==> src/rtl/pipeline_pkg.sv <==
// Shared pipeline definitions: control-bundle widths, bit positions,
// opcodes and control structs for the 5-stage datapath.
package pipeline_pkg;

  localparam int WB_W = 2;
  localparam int M_W  = 3;
  localparam int EX_W = 4;

  localparam int WB_REGWRITE = 1;
  localparam int WB_MEMTOREG = 0;
  localparam int M_BRANCH    = 2;
  localparam int M_MEMREAD   = 1;
  localparam int M_MEMWRITE  = 0;
  localparam int EX_REGDST   = 3;
  localparam int EX_ALUOP_HI = 2;
  localparam int EX_ALUOP_LO = 1;
  localparam int EX_ALUSRC   = 0;

  localparam logic [5:0] OP_RTYPE = 6'b000000;
  localparam logic [5:0] OP_LW    = 6'b100011;
  localparam logic [5:0] OP_SW    = 6'b101011;
  localparam logic [5:0] OP_BEQ   = 6'b000100;
  localparam logic [5:0] OP_NOP   = 6'b100000;

  typedef struct packed {
    logic regwrite;
    logic memtoreg;
  } wb_t;

  typedef struct packed {
    logic branch;
    logic memread;
    logic memwrite;
  } m_t;

  typedef struct packed {
    logic       regdst;
    logic [1:0] aluop;
    logic       alusrc;
  } ex_t;

  // MemtoReg is meaningless without RegWrite; the decoder may leave it floating.
  function automatic wb_t wb_sanitize(input wb_t w);
    wb_t r;
    r.regwrite = w.regwrite;
    r.memtoreg = w.regwrite & w.memtoreg;
    return r;
  endfunction

endpackage

==> src/rtl/load_use_detect.sv <==
// Load-use hazard comparator: flags an ID instruction that reads the
// destination of a load currently sitting in EX.
module load_use_detect #(
  parameter int REG_AW = 5
) (
  input  logic              i_ex_valid,
  input  logic              i_ex_memread,
  input  logic [REG_AW-1:0] i_ex_rt,
  input  logic              i_id_valid,
  input  logic [REG_AW-1:0] i_id_rs,
  input  logic [REG_AW-1:0] i_id_rt,
  output logic              o_stall
);

  logic w_match;

  assign w_match = (i_ex_rt == i_id_rs) | (i_ex_rt == i_id_rt);

  assign o_stall = i_ex_valid & i_ex_memread & (i_ex_rt != '0)
                 & i_id_valid & w_match;

endmodule

==> src/rtl/id_ex_pipe_reg.sv <==
// ID/EX pipeline register with flush/load-use bubbles and stall hold.
// Define ID_EX_PERF_CNT_EN to build the saturating bubble counter.
module id_ex_pipe_reg
  import pipeline_pkg::*;
#(
  parameter int DATA_W = 32,
  parameter int REG_AW = 5,
  parameter int CNT_W  = 16
) (
  input  logic              clk,
  input  logic              rst,
  input  logic              hold,
  input  logic              flush,
  input  logic              valid_in,
  input  logic [WB_W-1:0]   wb_in,
  input  logic [M_W-1:0]    m_in,
  input  logic [EX_W-1:0]   ex_in,
  input  logic [DATA_W-1:0] npc_in,
  input  logic [DATA_W-1:0] rd1_in,
  input  logic [DATA_W-1:0] rd2_in,
  input  logic [DATA_W-1:0] imm_in,
  input  logic [REG_AW-1:0] rs_in,
  input  logic [REG_AW-1:0] rt_in,
  input  logic [REG_AW-1:0] rd_in,
  output logic              stall_req,
  output logic              valid_out,
  output logic [WB_W-1:0]   wb_out,
  output logic [M_W-1:0]    m_out,
  output logic [EX_W-1:0]   ex_out,
  output logic [DATA_W-1:0] npc_out,
  output logic [DATA_W-1:0] rd1_out,
  output logic [DATA_W-1:0] rd2_out,
  output logic [DATA_W-1:0] imm_out,
  output logic [REG_AW-1:0] rt_out,
  output logic [REG_AW-1:0] rd_out,
  output logic [CNT_W-1:0]  bubble_cnt
);

  logic              r_valid;
  wb_t               r_wb;
  m_t                r_m;
  ex_t               r_ex;
  logic [DATA_W-1:0] r_npc;
  logic [DATA_W-1:0] r_rd1;
  logic [DATA_W-1:0] r_rd2;
  logic [DATA_W-1:0] r_imm;
  logic [REG_AW-1:0] r_rt;
  logic [REG_AW-1:0] r_rd;

  logic w_hazard;
  logic w_bubble;
  logic w_take;
  wb_t  w_wb_clean;

  load_use_detect #(
    .REG_AW(REG_AW)
  ) u_lud (
    .i_ex_valid  (r_valid),
    .i_ex_memread(r_m.memread),
    .i_ex_rt     (r_rt),
    .i_id_valid  (valid_in),
    .i_id_rs     (rs_in),
    .i_id_rt     (rt_in),
    .o_stall     (w_hazard)
  );

  assign stall_req  = w_hazard & ~rst;
  assign w_bubble   = flush | stall_req;
  assign w_take     = ~w_bubble & valid_in;
  assign w_wb_clean = wb_sanitize(wb_in);

  always_ff @(posedge clk) begin
    if (rst) begin
      r_valid <= 1'b0;
      r_wb    <= '0;
      r_m     <= '0;
      r_ex    <= '0;
      r_npc   <= '0;
      r_rd1   <= '0;
      r_rd2   <= '0;
      r_imm   <= '0;
      r_rt    <= '0;
      r_rd    <= '0;
    end else if (!hold) begin
      r_npc <= npc_in;
      r_rd1 <= rd1_in;
      r_rd2 <= rd2_in;
      r_imm <= imm_in;
      r_rt  <= rt_in;
      r_rd  <= rd_in;
      if (w_take) begin
        r_valid <= 1'b1;
        r_wb    <= w_wb_clean;
        r_m     <= m_in;
        r_ex    <= ex_in;
      end else begin
        r_valid <= 1'b0;
        r_wb    <= '0;
        r_m     <= '0;
        r_ex    <= '0;
      end
    end
  end

`ifdef ID_EX_PERF_CNT_EN
  logic [CNT_W-1:0] r_bubble_cnt;

  always_ff @(posedge clk) begin
    if (rst) begin
      r_bubble_cnt <= '0;
    end else if (!hold && w_bubble && (r_bubble_cnt != '1)) begin
      r_bubble_cnt <= r_bubble_cnt + 1'b1;
    end
  end

  assign bubble_cnt = r_bubble_cnt;
`else
  assign bubble_cnt = '0;
`endif

  assign valid_out = r_valid;
  assign wb_out    = r_wb;
  assign m_out     = r_m;
  assign ex_out    = r_ex;
  assign npc_out   = r_npc;
  assign rd1_out   = r_rd1;
  assign rd2_out   = r_rd2;
  assign imm_out   = r_imm;
  assign rt_out    = r_rt;
  assign rd_out    = r_rd;

endmodule
==> config.mk <==
export PLATFORM = ihp-sg13g2
export DESIGN_NAME = id_ex_pipe_reg
export DESIGN_NICKNAME = d
export VERILOG_FILES = /design/src/rtl/pipeline_pkg.sv /design/src/rtl/load_use_detect.sv /design/src/rtl/id_ex_pipe_reg.sv
export SDC_FILE = /design/constraint.sdc
export NUM_CORES = 1
export LEC_CHECK = 0
export ABC_CLOCK_PERIOD_IN_PS = 850
export BUFFER_PORTS_ARGS = -buffer_cell sg13g2_buf_2
export CORE_MARGIN = 20
export CORE_UTILIZATION = 45
export CTS_BUF_LIST = sg13g2_buf_4
export DETAILED_ROUTE_END_ITERATION = 10
export GPL_ROUTABILITY_DRIVEN = 0
export PLACE_DENSITY = 0.86
export SLEW_MARGIN = 20
export SYNTH_ARGS = -nofsm -noshare
export SYNTH_HDL_FRONTEND = slang
export SYNTH_SLANG_ARGS = --single-unit
==> constraint.sdc <==
create_clock -name clk -period 0.85 [get_ports clk]
set_input_delay 0 -clock clk [delete_from_list [all_inputs] [get_ports clk]]
set_output_delay 0 -clock clk [all_outputs]
set_load 0.1 [all_outputs]
==> results of run 1 <==
[placed cells by master (no fill, tap or decap), drive strengths merged]
master / n
nor4: 1
a22oi: 1
dlygate4sd3: 153
or3: 10
inv: 13
nand4: 1
tiehi: 148
nand3: 8
a21oi: 148
nor2b: 2
buf: 484
tielo: 16
nand2: 140
and3: 1
dfrbpq: 148
xor2: 10
a221oi: 10
nand2b: 139
and2: 10
nor3: 2
nor2: 4
[worst reg2reg max path: cells and delay by family (launching register included)]
family | cells | stage delay, ps
AOI/OAI and AO/OA | 1 | 130
xor gates and xnor gates | 1 | 120
and+or+nand+nor | 2 | 270
buffers and inverters | 3 | 370
DFF | 1 | 210
[kinds of logic after synthesis]
| family | share of synthesized area [%] |
|---|---|
| AND/OR/NAND/NOR | 21.9 |
| XOR/XNOR | 1.18 |
| other | 0.118 |
| flip-flops | 59.2 |
| buffers and inverters | 5.35 |
| AO/OA/AOI/OAI | 12.2 |
[final timing paths]
| check | from | to | slack, ps | depth (start not counted) |
|---|---|---|---|---|
| worst min-delay path | rst | m_out[1] | 90 | 5 |
| worst min register to register | rd_out[3] | rd_out[3] | 300 | 2 |
| worst max register to register | rt_out[4] | m_out[1] | -360 | 7 |
| worst max-delay path | rt_out[4] | stall_req | -540 | 7 |
[registers in the layout, indices dropped and copies added, names as in the netlist]
name       flops
rt_out         5
rd_out         5
rd1_out       32
ex_out         4
m_out          3
valid_out      1
npc_out       32
rd2_out       32
wb_out         2
imm_out       32
[where the power goes]
group          switching, mW  total, mW  internal, mW
sequential             0.180       10.0          9.82
clock                   2.03       4.18          2.15
combinational           2.31       3.68          1.37
total                   4.52       17.9          13.3
[final cells by class]
class / count / area [um^2] / share of cell area [%]
timing repair buffer: 588 / 7640 / 36.0
multi-input combinational: 487 / 4350 / 20.5
clock buffer: 49 / 711 / 3.35
tie: 164 / 1190 / 5.61
sequential: 148 / 7270 / 34.2
clock inverter: 13 / 70.8 / 0.333
[synthesized netlist by cell type (all sizes together), types with 4 or more instances]
master	count
nand2b	139
buf	73
nor2	4
a221oi	10
a21oi	148
and2	10
dfrbpq	148
nand3	8
or3	10
xor2	10
nand2	140
[metal layers]
layer	up-vias	part of all wire (%)	track usage, %
Metal1	3736	-	-
Metal2	4109	53	37.4
Metal3	682	36	17.7
Metal4	9	11	1.32
Metal5	-	0.10	0
[what timing repair did]
item,4_1_cts,5_1_grt
gates resized for setup,24,167
endpoints found under the hold margin,147,0
hold buffers,153,0
pin swaps,8,4
setup endpoints to repair,22,177
setup buffers,11,5
gates cloned,0,0
[metrics by stage]
stage | setup TNS [ps] | cell area, um^2 | std cells | worst slack (ps)
after floorplan | -2030 | 13500 | 872 | -272
after CTS | -2820 | 20200 | 1448 | -433
after detailed placement | -20050 | 16700 | 1224 | -388
final | -3570 | 21200 | 1449 | -541
after global routing | -4430 | 21200 | 1449 | -633
after global placement | -354 | 16700 | 1219 | -45.7
==> metrics.yaml, run 1 <==
sta:
  holdWs_ps: 87.3
  fmax_mhz: 719
  maxSlewHeadroom_pct: 91.4
  setup_ws_ps: -541
  period_share_pct: 164
  tightest_slew_ps: 215
  final_max_slew_viol_count: 0
  clock_skew_ps: 18.0
  hold_violations: 0
  drv_fanout: 1
  setup_viol: 14
  period_needed_ps: 1390
  rsz0062_at_grt: "true"
clocking:
  clock_path_buffers: 3
  cts_tree: "done"
  cts-root-buf: "buf_4"
  clock_sinks: 148
  clkLatencyLatePin_ps: 410
  cts_max_level: 5
  clk_pin_slew_ps: 50
  cts_buffers: 49
setup_path:
  crit_family: "buffers and inverters"
  critPathKind: "flop to primary output"
  end_kind: "primary output"
  worst_path_max_delay_cell: "dfrbpq_2"
  cp_max_fo: 4
  critPathRequiredTime_ps: 850
  crit_arrival_ps: 1390
  cp-start-kind: "flop"
  max_stage_delay_ps: 210
  path_cells: "buf_1, xor2_1, nor2_1, buf_2, a22oi_1, nor2_2, buf_16"
  cp_num_buf_inv: 3
global_routing:
  grt_pass1_wl_um: 63400
  antenna_found_initial: 0
  grt_pass1_vias: 7915
  grt_max_degree: 17
  overflow: 0
  grt.total_usage_pct: 13.5
floorplanning:
  num_rows: 42
  die_x_um: 205
  initial_core_util_pct: 46.9
  nWellTaps: 0
  io_pins: 322
  core_um2: 26100
  dieArea_um2: 42000
  fp.dieH_um: 205
synth:
  synth.area.top_cells: "dfrbpq_1, a21oi_1, nand2b_1"
  syn_area_um2: 12300
  synth_top_cell_by_area: "dfrbpq_1"
  netlist.area_leader.share_pct: 59.2
  synth_cells: 710
  synth_ff_type: "dfrbpq_1"
  syn_area_per_cell_um2: 17.3
  ys_warn_count: 1
  ys_seq_area_share_pct: 59.2
  synth.distinct_cells: 24
  ys_ff_latch: 148
power_and_ir_drop:
  power_leakage_nw: 551
  pwr_density_cell_nw_per_um2: 841
  ir_drop_uv: 12200
  power_mw: 17.9
layout:
  drive_above_1_share_pct: 28.0
  nFillCells: 836
  nets: 1595
  final_util_pct: 81.2
  syn2layout_area_growth_pct: 73.2
  num_antenna_cells: 0
worst_hold_path:
  hp-class: "input port to flop"
detailed_routing:
  vias: 8536
  firstDrtPassIters: 5
  viasPerCell: 5.89
  drc: 0
  first_iter_violations: 952
  metal3_length_um: 17900
  ant_nets: 0
  routed_wl_um: 49800
  routedLengthmetal2_um: 26500
  routedWlPerCell_um: 34.4
  metal4WireLength_um: 5430
place:
  dpl.hpwl_um: 27600
  numPortBuffers: 305
run_status:
  violations: "max-fanout violations, negative setup slack"
  status: "finished, violations left"
run:
  cap_violations: 0
Power figures use the tool's default switching activity.
==> run 2, diff against run 1 <==
--- a/config.mk
+++ b/config.mk
@@ -5,14 +5,15 @@
 export SDC_FILE = /design/constraint.sdc
 export NUM_CORES = 1
 export LEC_CHECK = 0
-export ABC_CLOCK_PERIOD_IN_PS = 850
 export BUFFER_PORTS_ARGS = -buffer_cell sg13g2_buf_2
 export CORE_MARGIN = 20
 export CORE_UTILIZATION = 45
 export CTS_BUF_LIST = sg13g2_buf_4
 export DETAILED_ROUTE_END_ITERATION = 10
 export GPL_ROUTABILITY_DRIVEN = 0
+export HOLD_SLACK_MARGIN = 0.12
 export PLACE_DENSITY = 0.86
+export REMOVE_ABC_BUFFERS = 1
 export SLEW_MARGIN = 20
 export SYNTH_ARGS = -nofsm -noshare
 export SYNTH_HDL_FRONTEND = slang
==> metrics.yaml, run 2 (synthesized netlist as in run 1, its figures left out) <==
run_status:
  status: "finished, violations left"  # unchanged
  violations: "max-fanout violations, negative setup slack"  # unchanged
power_and_ir_drop:
  ir_drop_uv: 11100  # was 12,200 uV
  power_leakage_nw: 530  # was 551 nW
  pwr_density_cell_nw_per_um2: 830  # was 841 nW/um^2
setup_path:
  end_kind: "primary output"  # unchanged
  rr_endpoint: "m_out[1]"  # unchanged
  rr_startpoint: "rt_out[1]"  # was rt_out[4]
  regToRegSetupSlack_ps: -280  # was -360 ps
  critPathRequiredTime_ps: 850  # about the same
  cp_max_fo: 4  # unchanged
  reg2reg_depth: 6  # was 7
  critPathKind: "flop to primary output"  # unchanged
  cp-start-kind: "flop"  # unchanged
  crit_arrival_ps: 1300  # was 1390 ps
run:
  cap_violations: 0  # unchanged
floorplanning:
  initial_core_util_pct: 46.9  # unchanged
  core_um2: 26100  # unchanged
  num_rows: 42  # unchanged
  fp.dieH_um: 205  # unchanged
  nWellTaps: 0  # unchanged
  die_x_um: 205  # unchanged
  dieArea_um2: 42000  # unchanged
  io_pins: 322  # unchanged
sta:
  maxSlewHeadroom_pct: 91.8  # was 91.4%
  period_share_pct: 153  # was 164%
  clock_skew_ps: 13.7  # was 18.0 ps
  holdWs_ps: 81.3  # was 87.3 ps
  setup_ws_ps: -453  # was -541 ps
  final_max_slew_viol_count: 0  # unchanged
  setup_viol: 35  # was 14
  fmax_mhz: 767  # was 719 MHz
  tightest_slew_ps: 205  # was 215 ps
  rsz0062_at_grt: "true"  # unchanged
  drv_fanout: 1  # unchanged
  hold_violations: 0  # unchanged
  period_needed_ps: 1300  # was 1390 ps
layout:
  final_common_cell: "dlygate4sd3_1"  # was buf_4
  syn2layout_area_growth_pct: 77.8  # was 73.2%
  num_antenna_cells: 0  # unchanged
  drive_above_1_share_pct: 28.4  # was 28.0%
  nets: 1626  # was 1,595
  layout_common_cells: "dlygate4sd3_1, buf_4, buf_2"  # was buf_4, buf_2, dlygate4sd3_1
  fin_area_um2: 21800  # was 21,200 um^2
  nFillCells: 783  # was 836
worst_hold_path:
  min-delay-start: "hold"  # was rst
  hp-class: "input port to flop"  # unchanged
  hold_end: "rd2_out[0]"  # was m_out[1]
  min_path_cells: 5  # unchanged
detailed_routing:
  routed_wl_um: 52000  # was 49,800 um
  vias: 8908  # was 8,536
  first_iter_violations: 942  # was 952
  routedWlPerCell_um: 35.2  # was 34.4 um
  firstDrtPassIters: 5  # unchanged
  drc: 0  # unchanged
  viasPerCell: 6.02  # was 5.89
  ant_nets: 0  # unchanged
clocking:
  clk_pin_slew_ps: 50  # about the same
  cts-root-buf: "buf_4"  # unchanged
  cts_max_level: 5  # unchanged
  cts_tree: "done"  # unchanged
  cts_buffers: 49  # unchanged
  clkLatencyLatePin_ps: 400  # was 410 ps
  clock_sinks: 148  # unchanged
  clock_path_buffers: 3  # unchanged
global_routing:
  grt.total_usage_pct: 14.1  # was 13.5%
  overflow: 0  # unchanged
  grt_max_degree: 17  # unchanged
  grt_pass1_vias: 8192  # was 7,915
  antenna_found_initial: 0  # unchanged
  grt_pass1_wl_um: 65700  # was 63,400 um
place:
  dpl.hpwl_um: 26700  # was 27,600 um
  numPortBuffers: 305  # unchanged
  placed_area_um2: 16500  # was 16,700 um^2
run 2: cell count changes in the layout (fill, tap and decap cells not counted), sizes merged:
cell / change
dlygate4sd3: +37
inv: -1
dlygate4sd2: +3
buf: -9
run 2: area by class of cell:
cell class,instances,area (um^2),area share [%]
clock inverters,12,65.3,0.300
multi-input cells,487,4380,20.1
flip-flops and latches,148,7290,33.5
clock buffers,49,711,3.27
tie cells,164,1190,5.46
repair buffers,619,8140,37.4
run 2: critical path, stage by stage (launching register included):
cell      delay (ps)
dfrbpq_2         220
xor2_1           110
nor2_2           110
buf_1            110
a22oi_1           80
nor2_2           130
buf_16           120
run 2: how the worst max path moves through the flow:
stage                          from         to  slack, ps  cells after the start
after floorplan           rt_out[2]  stall_req       -810                      4
after global placement    rt_out[0]   m_out[1]       -120                      5
after detailed placement  rt_out[0]   m_out[1]       -150                      5
after CTS                 rt_out[1]  stall_req       -390                      6
after global routing      rt_out[2]  stall_req       -540                      6
final                     rt_out[1]  stall_req       -450                      6
run 2: timing repair:
action                                  CTS  global route
gates cloned                              0             0
hold buffers                            213             9
pin swaps                                 5             4
endpoints found under the setup margin   22           189
setup buffers                             8             6
hold endpoints to repair                148            13
resized for setup                        32           195
run 2: metal layers:
| metal | wire length (um) | GRT usage [%] | vias to the layer above |
|---|---|---|---|
| Metal1 | - | - | 3802 |
| Metal2 | 26700 | 37.4 | 4374 |
| Metal3 | 19800 | 19.7 | 728 |
| Metal4 | 5540 | 1.35 | 4 |
| Metal5 | 3 | 0 | - |
run 2: report_power, final:
group          switching, mW  internal, mW  total, mW
combinational           2.35          1.46       3.80
sequential             0.188          9.83       10.0
clock                   2.11          2.15       4.26
run 2: per-stage QoR:
| step | cells | TNS (ps) | total power, mW | setup slack (ps) | util [%] |
|---|---|---|---|---|---|
| global route | 1479 | -7410 | 18.5 | -542 | 83.3 |
| floorplan | 799 | -5460 | 11.8 | -815 | - |
| finish | 1479 | -6110 | 18.1 | -453 | 83.3 |
| global placement | 1215 | -1100 | 12.7 | -116 | 63.2 |
| detailed placement | 1215 | -1410 | 12.8 | -150 | 63.2 |
| CTS | 1496 | -2520 | 17.3 | -393 | 80.3 |
==> run 3, diff against run 2 <==
==> constraint.sdc (replaced) <==
create_clock -name clk -period 1.1 [get_ports clk]
set_input_delay 0 -clock clk [delete_from_list [all_inputs] [get_ports clk]]
set_output_delay 0 -clock clk [all_outputs]
set_load 0.1 [all_outputs]
==> metrics.yaml, run 3 (synthesized netlist as in run 1, its figures left out) <==
run_status:
  status: "finished, violations left"  # unchanged
  violations: "max-fanout violations, negative setup slack"  # unchanged
sta:
  maxSlewHeadroom_pct: 90.0  # was 91.8%
  drv_fanout: 1  # unchanged
  hold_violations: 0  # unchanged
  clock_skew_ps: 27.1  # was 13.7 ps
  setup_viol: 8  # was 35
  period_share_pct: 121
  period_needed_ps: 1340
  setup_ws_ps: -236  # was -453 ps
  holdWs_ps: 145  # was 81.3 ps
  final_max_slew_viol_count: 0  # unchanged
  setup-tns-final_ps: -490  # was -6110 ps
  tightest_slew_ps: 250  # was 205 ps
  rsz0062_at_grt: "true"  # unchanged
  fmax_mhz: 748
floorplanning:
  fp.dieH_um: 205  # unchanged
  die_x_um: 205  # unchanged
  initial_core_util_pct: 46.9  # unchanged
  io_pins: 322  # unchanged
  dieArea_um2: 42000  # unchanged
  num_rows: 42  # unchanged
  core_um2: 26100  # unchanged
  nWellTaps: 0  # unchanged
detailed_routing:
  ant_nets: 0  # unchanged
  firstDrtPassIters: 4  # was 5
  metal4WireLength_um: 4350  # was 5540 um
  top_layer: "Metal5"  # unchanged
  vias: 8413  # was 8,908
  first_iter_violations: 770  # was 942
  metal3_length_um: 18000  # was 19,800 um
  viasPerCell: 5.62  # was 6.02
  routedWlPerCell_um: 30.7  # was 35.2 um
  routed_wl_um: 45900  # was 52,000 um
  drc: 0  # unchanged
  routedLengthmetal2_um: 23500  # was 26,700 um
setup_path:
  reg2reg_depth: 7  # was 6
  setup.worst_path.start: "rt_out[1]"  # unchanged
  critPathRequiredTime_ps: 1100  # was 850 ps
  endpoint: "stall_req"  # unchanged
  regToRegSetupSlack_ps: -60  # was -280 ps
  rr_startpoint: "rt_out[1]"  # unchanged
  end_kind: "primary output"  # unchanged
  cp-start-kind: "flop"  # unchanged
  cp_max_fo: 5  # was 4
  critPathKind: "flop to primary output"  # unchanged
  rr_endpoint: "ex_out[2]"  # was m_out[1]
  crit_arrival_ps: 1340  # was 1300 ps
clocking:
  cts-root-buf: "buf_4"  # unchanged
  clock_sinks: 148  # unchanged
  clk_pin_slew_ps: 50  # about the same
  cts_buffers: 49  # unchanged
  clkLatencyLatePin_ps: 410  # was 400 ps
  clock_path_buffers: 3  # unchanged
  cts_tree: "done"  # unchanged
  cts_max_level: 5  # unchanged
layout:
  final_common_cell: "buf_2"  # was dlygate4sd3_1
  layout_common_cells: "buf_2, dlygate4sd3_1, a21oi_1, tiehi, dfrbpq_1"  # was dlygate4sd3_1, buf_4, buf_2
  num_antenna_cells: 0  # unchanged
  fin_area_um2: 20900  # was 21,800 um^2
  nets: 1644  # was 1,626
  syn2layout_area_growth_pct: 70.8  # was 77.8%
  drive_above_1_share_pct: 25.4  # was 28.4%
global_routing:
  overflow: 0  # unchanged
  grt.total_usage_pct: 13.7  # was 14.1%
  antenna_found_initial: 0  # unchanged
  grt_max_degree: 17  # unchanged
  grt_pass1_wl_um: 64300  # was 65,700 um
  grt_pass1_vias: 8142  # was 8,192
power_and_ir_drop:
  pwr_density_cell_nw_per_um2: 653  # was 830 nW/um^2
  ir_drop_uv: 19600  # was 11,100 uV
  power_leakage_nw: 546  # was 530 nW
place:
  placed_area_um2: 16300  # was 16,500 um^2
  numPortBuffers: 305  # unchanged
  dpl.hpwl_um: 26000  # was 26,700 um
worst_hold_path:
  hp-class: "input port to flop"  # unchanged
run:
  cap_violations: 0  # unchanged
## run 3: worst max-delay path, cell delays in order (launching register included)
cell      delay [ps]
dfrbpq_2         220
xor2_1           120
nor3_2           170
buf_8            120
a22oi_1           70
nor2_2           140
buf_16           120
## run 3: layout make-up
class / instances / area (um^2)
multi-input combinational: 487 / 4350
sequential: 148 / 7260
clock inverter: 12 / 65.3
timing repair buffer: 637 / 7340
tie: 164 / 1190
fill: 885 / 5220
clock buffer: 49 / 711
## run 3: through the flow
step / cells / total power [mW] / setup WS [ps] / util, %
3_3_place_gp: 1193 / 9.79 / 91.7 / 62.3
4_1_cts: 1484 / 13.4 / -216 / 79.6
5_1_grt: 1497 / 14.0 / -300 / 80.0
2_1_floorplan: 799 / 9.12 / -565 / -
3_5_place_dp: 1193 / 9.83 / 66.2 / 62.3
6_report: 1497 / 13.7 / -236 / 80.0
## run 3: repair_timing
action | 4_1_cts | 5_1_grt
pin swaps | 4 | 10
setup buffers | 7 | 15
setup endpoints to repair | 1 | 9
endpoints found under the hold margin | 148 | 0
resized for setup | 10 | 8
hold buffers | 223 | 0
## run 3: power by group
group / switching, mW / internal [mW] / total, mW
clock network: 1.57 / 1.66 / 3.23
logic: 1.74 / 0.972 / 2.72
registers: 0.119 / 7.58 / 7.70
## run 3: per-layer routing
layer,track usage [%],up-vias
Metal1,-,3840
Metal2,36.2,3984
Metal3,19.1,579
Metal5,0,-
Metal4,1.74,10
## run 3: how the worst min path moves through the flow
| stage | start | endpoint | slack (ps) | depth (start not counted) |
|---|---|---|---|---|
| 2_1_floorplan | rst | imm_out[0] | 50 | 1 |
| 3_3_place_gp | imm_in[14] | imm_out[14] | 180 | 3 |
| 3_5_place_dp | imm_in[26] | imm_out[26] | 180 | 3 |
| 4_1_cts | rs_in[3] | wb_out[0] | 120 | 6 |
| 5_1_grt | rd2_in[6] | rd2_out[6] | 120 | 4 |
| 6_report | hold | imm_out[11] | 140 | 5 |
